$ cat src/rtl/div_unit.sv
// Sequential 32-bit restoring divider for RV32M DIV/DIVU/REM/REMU.
// One 33-bit trial subtraction per cycle; divide-by-zero and signed overflow resolve in one cycle.
module div_unit (
  input  logic        i_clk,
  input  logic        i_rst,
  input  logic        i_start,
  input  logic [1:0]  i_op,
  input  logic [31:0] i_A,
  input  logic [31:0] i_B,
  output logic [31:0] result,
  output logic        busy,
  output logic        done
);

  typedef enum logic [1:0] {
    S_IDLE = 2'd0,
    S_CALC = 2'd1,
    S_DONE = 2'd2
  } state_t;

  state_t      state_reg, state_next;
  logic [4:0]  cnt_reg, cnt_next;
  // Partial remainder; its 33rd bit is always zero between iterations, so only 32 bits are stored.
  logic [31:0] rem_reg, rem_next;
  // Dividend bits shift out of the top while quotient bits shift in at the bottom.
  logic [31:0] quo_reg, quo_next;
  logic [31:0] dvs_reg, dvs_next;
  logic        op_rem_reg, op_rem_next;
  logic        q_neg_reg, q_neg_next;
  logic        r_neg_reg, r_neg_next;
  logic [31:0] result_reg, result_next;

  // Operand preparation at accept time
  logic        is_signed;
  logic        a_neg, b_neg;
  logic [31:0] abs_a, abs_b;
  logic        div_zero, sgn_ovf;

  assign is_signed = ~i_op[0];
  assign a_neg     = is_signed & i_A[31];
  assign b_neg     = is_signed & i_B[31];
  assign abs_a     = a_neg ? (~i_A + 32'd1) : i_A;
  assign abs_b     = b_neg ? (~i_B + 32'd1) : i_B;
  assign div_zero  = (i_B == 32'd0);
  assign sgn_ovf   = is_signed && (i_A == 32'h8000_0000) && (i_B == 32'hFFFF_FFFF);

  // One restoring iteration
  logic [32:0] shifted;
  logic [32:0] trial;
  logic        q_bit;
  logic [31:0] iter_rem;
  logic [31:0] iter_quo;
  logic [31:0] fix_quo;
  logic [31:0] fix_rem;

  assign shifted  = {rem_reg, quo_reg[31]};
  assign trial    = shifted - {1'b0, dvs_reg};
  assign q_bit    = ~trial[32];
  assign iter_rem = q_bit ? trial[31:0] : shifted[31:0];
  assign iter_quo = {quo_reg[30:0], q_bit};
  assign fix_quo  = q_neg_reg ? (~iter_quo + 32'd1) : iter_quo;
  assign fix_rem  = r_neg_reg ? (~iter_rem + 32'd1) : iter_rem;

  always_ff @(posedge i_clk) begin
    if (i_rst) begin
      state_reg  <= S_IDLE;
      cnt_reg    <= 5'd0;
      rem_reg    <= 32'd0;
      quo_reg    <= 32'd0;
      dvs_reg    <= 32'd0;
      op_rem_reg <= 1'b0;
      q_neg_reg  <= 1'b0;
      r_neg_reg  <= 1'b0;
      result_reg <= 32'd0;
    end else begin
      state_reg  <= state_next;
      cnt_reg    <= cnt_next;
      rem_reg    <= rem_next;
      quo_reg    <= quo_next;
      dvs_reg    <= dvs_next;
      op_rem_reg <= op_rem_next;
      q_neg_reg  <= q_neg_next;
      r_neg_reg  <= r_neg_next;
      result_reg <= result_next;
    end
  end

  always_comb begin
    state_next  = state_reg;
    cnt_next    = cnt_reg;
    rem_next    = rem_reg;
    quo_next    = quo_reg;
    dvs_next    = dvs_reg;
    op_rem_next = op_rem_reg;
    q_neg_next  = q_neg_reg;
    r_neg_next  = r_neg_reg;
    result_next = result_reg;

    case (state_reg)
      S_IDLE, S_DONE: begin
        state_next = S_IDLE;
        if (i_start) begin
          op_rem_next = i_op[1];
          q_neg_next  = a_neg ^ b_neg;
          r_neg_next  = a_neg;
          quo_next    = abs_a;
          dvs_next    = abs_b;
          rem_next    = 32'd0;
          cnt_next    = 5'd0;
          if (div_zero) begin
            result_next = i_op[1] ? i_A : 32'hFFFF_FFFF;
            state_next  = S_DONE;
          end else if (sgn_ovf) begin
            result_next = i_op[1] ? 32'd0 : 32'h8000_0000;
            state_next  = S_DONE;
          end else begin
            state_next  = S_CALC;
          end
        end
      end
      S_CALC: begin
        rem_next = iter_rem;
        quo_next = iter_quo;
        cnt_next = cnt_reg + 5'd1;
        if (cnt_reg == 5'd31) begin
          result_next = op_rem_reg ? fix_rem : fix_quo;
          state_next  = S_DONE;
        end
      end
      default: state_next = S_IDLE;
    endcase
  end

  assign result = result_reg;
  assign busy   = (state_reg == S_CALC);
  assign done   = (state_reg == S_DONE);

endmodule

$ cat config.mk
export PLATFORM = asap7
export DESIGN_NAME = div_unit
export DESIGN_NICKNAME = d
export VERILOG_FILES = /design/src/rtl/div_unit.sv
export SDC_FILE = /design/constraint.sdc
export NUM_CORES = 1
export LEC_CHECK = 0
export BUFFER_PORTS_ARGS = -buffer_cell BUFx2_ASAP7_75t_R
export CAP_MARGIN = 40
export CORE_UTILIZATION = 55
export CORNER = TC
export CTS_CLUSTER_DIAMETER = 8
export DETAILED_ROUTE_END_ITERATION = 6
export HOLD_SLACK_MARGIN = 12.0
export PLACE_DENSITY_LB_ADDON = 0.15
export SYNTH_ARGS = -nofsm -noshare
export SYNTH_HDL_FRONTEND = slang
export SYNTH_SLANG_ARGS = --single-unit
$ cat constraint.sdc
# times in ps, capacitances in fF
create_clock -name i_clk -period 1550 [get_ports i_clk]
set_input_delay 155 -clock i_clk [delete_from_list [all_inputs] [get_ports i_clk]]
set_output_delay 155 -clock i_clk [all_outputs]
set_load 2 [all_outputs]
==> impl_metrics.toml, run 1 <==
[worst_setup_path]
startpoint = "i_B[3]"
r2r-end = "result[27]"
cp_max_fo = 20
r2r-start = "quo_reg[31]"
start_kind = "input pin"
end_kind = "flip-flop"
rr_worst_depth = 15
r2r_slack_ps = 813
worstSetupPathType = "input pin to flip-flop"
critPathRequiredTime_ps = 1627
cp.arrival_ps = 891

[sta]
rsz0062_at_grt = "false"
post-route-period-util_pct = 52.6
skew_ps = 6.44
setup_viol = 0
hold_violations = 0
fin_setup_tns_ps = 0
tightest_slew_ps = 208
max_freq_mhz = 1230
max_slew_margin_pct = 35.0
setup_slack_ps = 735
final_max_slew_viol_count = 0
post-route-min-period_ps = 815
hold_slack_ps = 61.9

[clock_network]
clock_sinks = 138
clkTransAtPathRegs_ps = 16
cts_tree = "built"
cts_buffer_depth = 2
clk_latency_ps = 89
holdBufCountCts = 0
ctsResizeCount = 0
cts_setup_buffers = 0
ctsHtreeMaxLevel = 4
cts_made_buffers = 17
clockRootBuffer = "BUFx4"

[logic_synthesis]
synth.net_count = 1651
ys_seq_elements = 138
synth_area_per_cell_um2 = 0.120
ys_seq_area_share_pct = 21.2
async_flop_share_pct = 0
yosysUniqueCellTypes = 40
ys_warn_count = 1
synth_area_um2 = 190
syn_inst = 1581
synthFlopType = "DFFHQNx1"

[global_route]
grt_pass1_vias = 13500
grt_usage_pct = 12.7
overflow = 0
grt_max_degree = 82
grt_first_pass_wirelength_mm = 6.97

[route]
wl_per_cell_um = 2.59
drcViolationCount = 0
avgViaCountPerCell = 8.61
dr.pass1.iters = 4
finalWirelength_mm = 4.55
ant_nets = 0
routed-via-count = 15200
drtIter0Drc = 337

[worst_hold_path]
hold_class = "flip-flop to flip-flop"
hp-start = "result[9]"
worstHoldEndpoint = "result[9]"
whs_path_depth = 1

[floorplan]
io_pins = 103
rows = 68
start_util_pct = 55.9
core-area_um2 = 340
die_x_um = 20.6
die_area_um2 = 424
die_h_um = 20.6

[placement]
globalplace.congestion = 0.599
io_buffers = 102
place_area_um2 = 195
preCtsSetupSlack_ps = 664
dp_hpwl_mm = 3.40

[flow_run]
drv_cap = 0

[final_layout]
antennaDiodeCount = 0
fillers = 1901
layout_common_cells = "AND2x2, DFFHQNx1, AO21x1, XNOR2x2, INVx1"
fin_area_um2 = 203
area_delta_synth_final_pct = 6.58
final_common_cell = "AND2x2"
nets = 1681
drive_gt1_share_pct = 44.3

[pwr]
powerDensity_nw_per_um2 = 2210
power.total_mw = 0.447
power.leakage_nw = 196
ir_worst_vdd_v = 0.00105

[run_status]
outcome = "completed"
per-layer routing:
| layer | wire, um | GRT usage [%] | up-vias |
|---|---|---|---|
| M7 | 0 | 0 | - |
| M6 | 0 | 0 | 0 |
| M5 | 120 | 3.00 | 0 |
| M4 | 399 | 2.19 | 110 |
| M3 | 2300 | 26.5 | 897 |
| M2 | 1730 | 29.7 | 8415 |
| M1 | - | - | 5735 |
layout make-up:
type | count | area (um^2) | share of cell area [%]
tap | 136 | 3.97 | 1.96
clock buffer | 23 | 5.76 | 2.84
sequential | 138 | 40.2 | 19.9
clock inverter | 9 | 0.977 | 0.482
timing repair buffer | 116 | 9.54 | 4.71
multi-input combinational | 1229 | 137 | 67.8
inverter | 109 | 4.78 | 2.36
Yosys cell counts, drive strengths merged, types with 2 or more instances:
master | number | area, um^2
XOR2 | 46 | 7.38
AO221 | 12 | 1.75
AND4 | 40 | 4.08
AOI211 | 11 | 1.92
NOR2 | 32 | 2.80
OAI21 | 23 | 2.68
NAND2 | 97 | 8.49
AOI221 | 3 | 0.612
MAJ | 11 | 1.44
OR2 | 40 | 3.50
OA22 | 4 | 0.583
AND2 | 142 | 12.4
XNOR2 | 122 | 19.6
INV | 109 | 4.77
AO211 | 4 | 0.933
OA222 | 3 | 0.525
AOI21 | 22 | 2.57
NAND3 | 7 | 1.12
OA211 | 95 | 11.1
NOR3 | 5 | 0.802
OR5 | 7 | 0.816
AOI22 | 9 | 1.31
BUF | 105 | 7.76
DFFHQN | 138 | 40.2
AND5 | 16 | 1.87
OA31 | 2 | 0.437
AO32 | 21 | 2.45
AO21 | 138 | 12.1
OR3 | 63 | 5.51
AO22 | 15 | 1.97
OA21 | 93 | 9.49
AO31 | 6 | 1.40
AND3 | 68 | 5.95
OR4 | 18 | 1.84
OAI22 | 51 | 7.44
worst max-delay path: stages:
cell	delay [ps]
BUFx2	21
OR5x1	58
OR4x1	53
OR3x1	50
OR4x1	54
OR4x1	49
OR4x1	51
OR4x1	49
OR3x1	42
OR4x1	74
OA21x2	40
AOI21x1	56
BUFx10	48
OA211x2	31
OAI21x1	10
OA211x2	37
power by group:
part / switching [mW] / leakage [nW] / total, mW / internal (mW)
clock: 0.0508 / 10.2 / 0.135 / 0.0837
combinational: 0.0932 / 155 / 0.186 / 0.0927
sequential: 0.0111 / 30.7 / 0.127 / 0.116
how the worst max path moves through the flow:
stage / endpoint / slack (ps)
after CTS: result[15] / 748
after global routing: result[15] / 730
after floorplan: result[13] / 797
after detailed placement: result[15] / 664
final: result[15] / 735
after global placement: result[21] / 651
stage by stage:
| stage | utilization, % | instances |
|---|---|---|
| after floorplan | - | 1581 |
| after global placement | 57.3 | 1725 |
| after detailed placement | 57.3 | 1726 |
| after CTS | 59.3 | 1758 |
| after global routing | 59.6 | 1760 |
| final | 59.6 | 1760 |
cells by family (layout without fill, tap and decap cells):
group | after synthesis | count (layout) | synth area share, %
and+or+nand+nor | 535 | 535 | 25.9
DFF | 138 | 138 | 21.2
AOI/OAI and AO/OA | 514 | 514 | 31.3
buffers and inverters | 214 | 257 | 6.59
xor gates and xnor gates | 168 | 168 | 14.2
adders and majority gates | 12 | 12 | 0.867
(Power assumes the default switching activity.)
==> run 2, diff against run 1 <==
clock period = 695 ps   (was 1550 ps; I/O delays follow)
==> run 2 against run 1 <==
  * Utilization is 0.35 points higher
  * Via count is 0.52% higher
  * Combinational power increased by 120%
  * Sequential power increased by 120%
  * Sequential cell count did not move
  * Critical path type is now flip-flop to flip-flop
  * Highest routed layer is now M6
==> impl_metrics.toml, run 2 (synthesized netlist as in run 1, its figures left out) <==
[run_status]
outcome = "completed"

[route]
wl_per_cell_um = 2.60
finalWirelength_mm = 4.62
wl_m4_um = 453
drtIter0Drc = 350
routed-via-count = 15200
drcViolationCount = 0
ant_nets = 0
dr.pass1.iters = 4
wl_m2_mm = 1.73
wl_m3_mm = 2.32
avgViaCountPerCell = 8.56
highest_layer = "M6"

[clock_network]
clock_sinks = 138
holdBufCountCts = 0
ctsHtreeMaxLevel = 4
cts_buffer_depth = 2
clk_latency_ps = 88
cts_tree = "built"
clkTransAtPathRegs_ps = 17
clockRootBuffer = "BUFx4"
ctsResizeCount = 0
cts_made_buffers = 17
cts_setup_buffers = 0

[sta]
hold_slack_ps = 20.1
skew_ps = 5.74
rsz0062_at_grt = "false"
final_max_slew_viol_count = 0
tightest_slew_ps = 270
max_freq_mhz = 1510
post-route-min-period_ps = 663
setup_viol = 0
post-route-period-util_pct = 95.4
max_slew_margin_pct = 15.6
hold_violations = 0

[worst_hold_path]
hp-start = "i_B[23]"
hold_class = "input pin to flip-flop"

[global_route]
grt_max_degree = 59
grt_pass1_vias = 13700
grt_first_pass_wirelength_mm = 7.03
overflow = 0
grt_usage_pct = 12.9

[floorplan]
start_util_pct = 55.9
io_pins = 103
die_area_um2 = 424
core-area_um2 = 340
rows = 68
die_x_um = 20.6
die_h_um = 20.6

[worst_setup_path]
crit_top_cell = "XNOR2x2"
critPathRequiredTime_ps = 762
startpoint = "rem_reg[21]"
critPathBufInv = 1
crit_slowest_cell = "DFFHQNx1"
cpPeakStageDelay_ps = 82
cp.arrival_ps = 730
end_kind = "flip-flop"
crit_chain = "XNOR2x2, AND2x2, AND3x1, AO211x2, AOI211x1, OA21x2, XNOR2x2, BUFx3, AND3x1, OA211x2, AND5x1, AO21x1, XNOR2x2, OA211x2, AOI211x1"
start_kind = "flip-flop"
worstSetupPathType = "flip-flop to flip-flop"
crit_family = "compound AO/OA/AOI/OAI gates"
r2r-start = "rem_reg[21]"
cp_max_fo = 19

[final_layout]
layout_common_cells = "AND2x2, DFFHQNx1, AO21x1, XNOR2x2, INVx1"
fin_area_um2 = 204
area_delta_synth_final_pct = 7.21
final_common_cell = "AND2x2"
drive_gt1_share_pct = 45.0
nets = 1701
antennaDiodeCount = 0

[pwr]
ir_worst_vdd_v = 0.00257
power.leakage_nw = 199
powerDensity_nw_per_um2 = 4930

[flow_run]
drv_cap = 0

[placement]
io_buffers = 102
globalplace.congestion = 0.605
dp_hpwl_mm = 3.49
place_area_um2 = 197
-- run 2: changes by cell type in the layout (fill, tap and decap cells not counted), sizes merged --
cell,delta
INV,-2
BUF,+22
-- run 2: power breakdown --
group          total, mW  internal [mW]  switching (mW)
sequential         0.282          0.258          0.0234
combinational      0.418          0.208           0.210
clock              0.305          0.196           0.109
total               1.00          0.662           0.343
-- run 2: routing by layer --
metal	GRT usage (%)	vias to the layer above
M6	0	0
M3	26.6	962
M4	2.72	107
M5	2.90	2
M2	30.0	8390
M7	0	-
M1	-	5775
-- run 2: final timing paths --
path                                     to  slack, ps  depth (start not counted)
worst min register to register   result[26]         61                          1
worst max-delay path             result[23]         32                         15
worst max register to register   result[23]         32                         15
worst min-delay path            dvs_reg[23]         20                          3
-- run 2: worst min-delay path, stage by stage --
cell and delay, ps:
BUFx2 19, XNOR2x2 24, AOI21x1 8
-- run 2: final cells by class --
| type | instances | area, um^2 |
|---|---|---|
| Sequential cell | 138 | 40.2 |
| Clock buffer | 25 | 6.18 |
| Tap cell | 136 | 3.97 |
| Timing Repair Buffer | 136 | 10.6 |
| Inverter | 109 | 4.78 |
| Clock inverter | 7 | 0.642 |
| Fill cell | 1935 | 136 |
| Multi-Input combinational cell | 1229 | 137 |
-- run 2: stage by stage --
step                setup TNS (ps)  power [mW]  cells  util [%]  worst slack [ps]
floorplan                        0       0.647   1581         -              27.5
global placement                 0       0.700   1748      57.9              5.24
detailed placement           -11.8       0.703   1748      57.9             -2.10
CTS                              0        1.00   1780      59.9              42.1
global route                     0        1.03   1780      59.9              17.8
finish                           0        1.00   1780      59.9              32.0
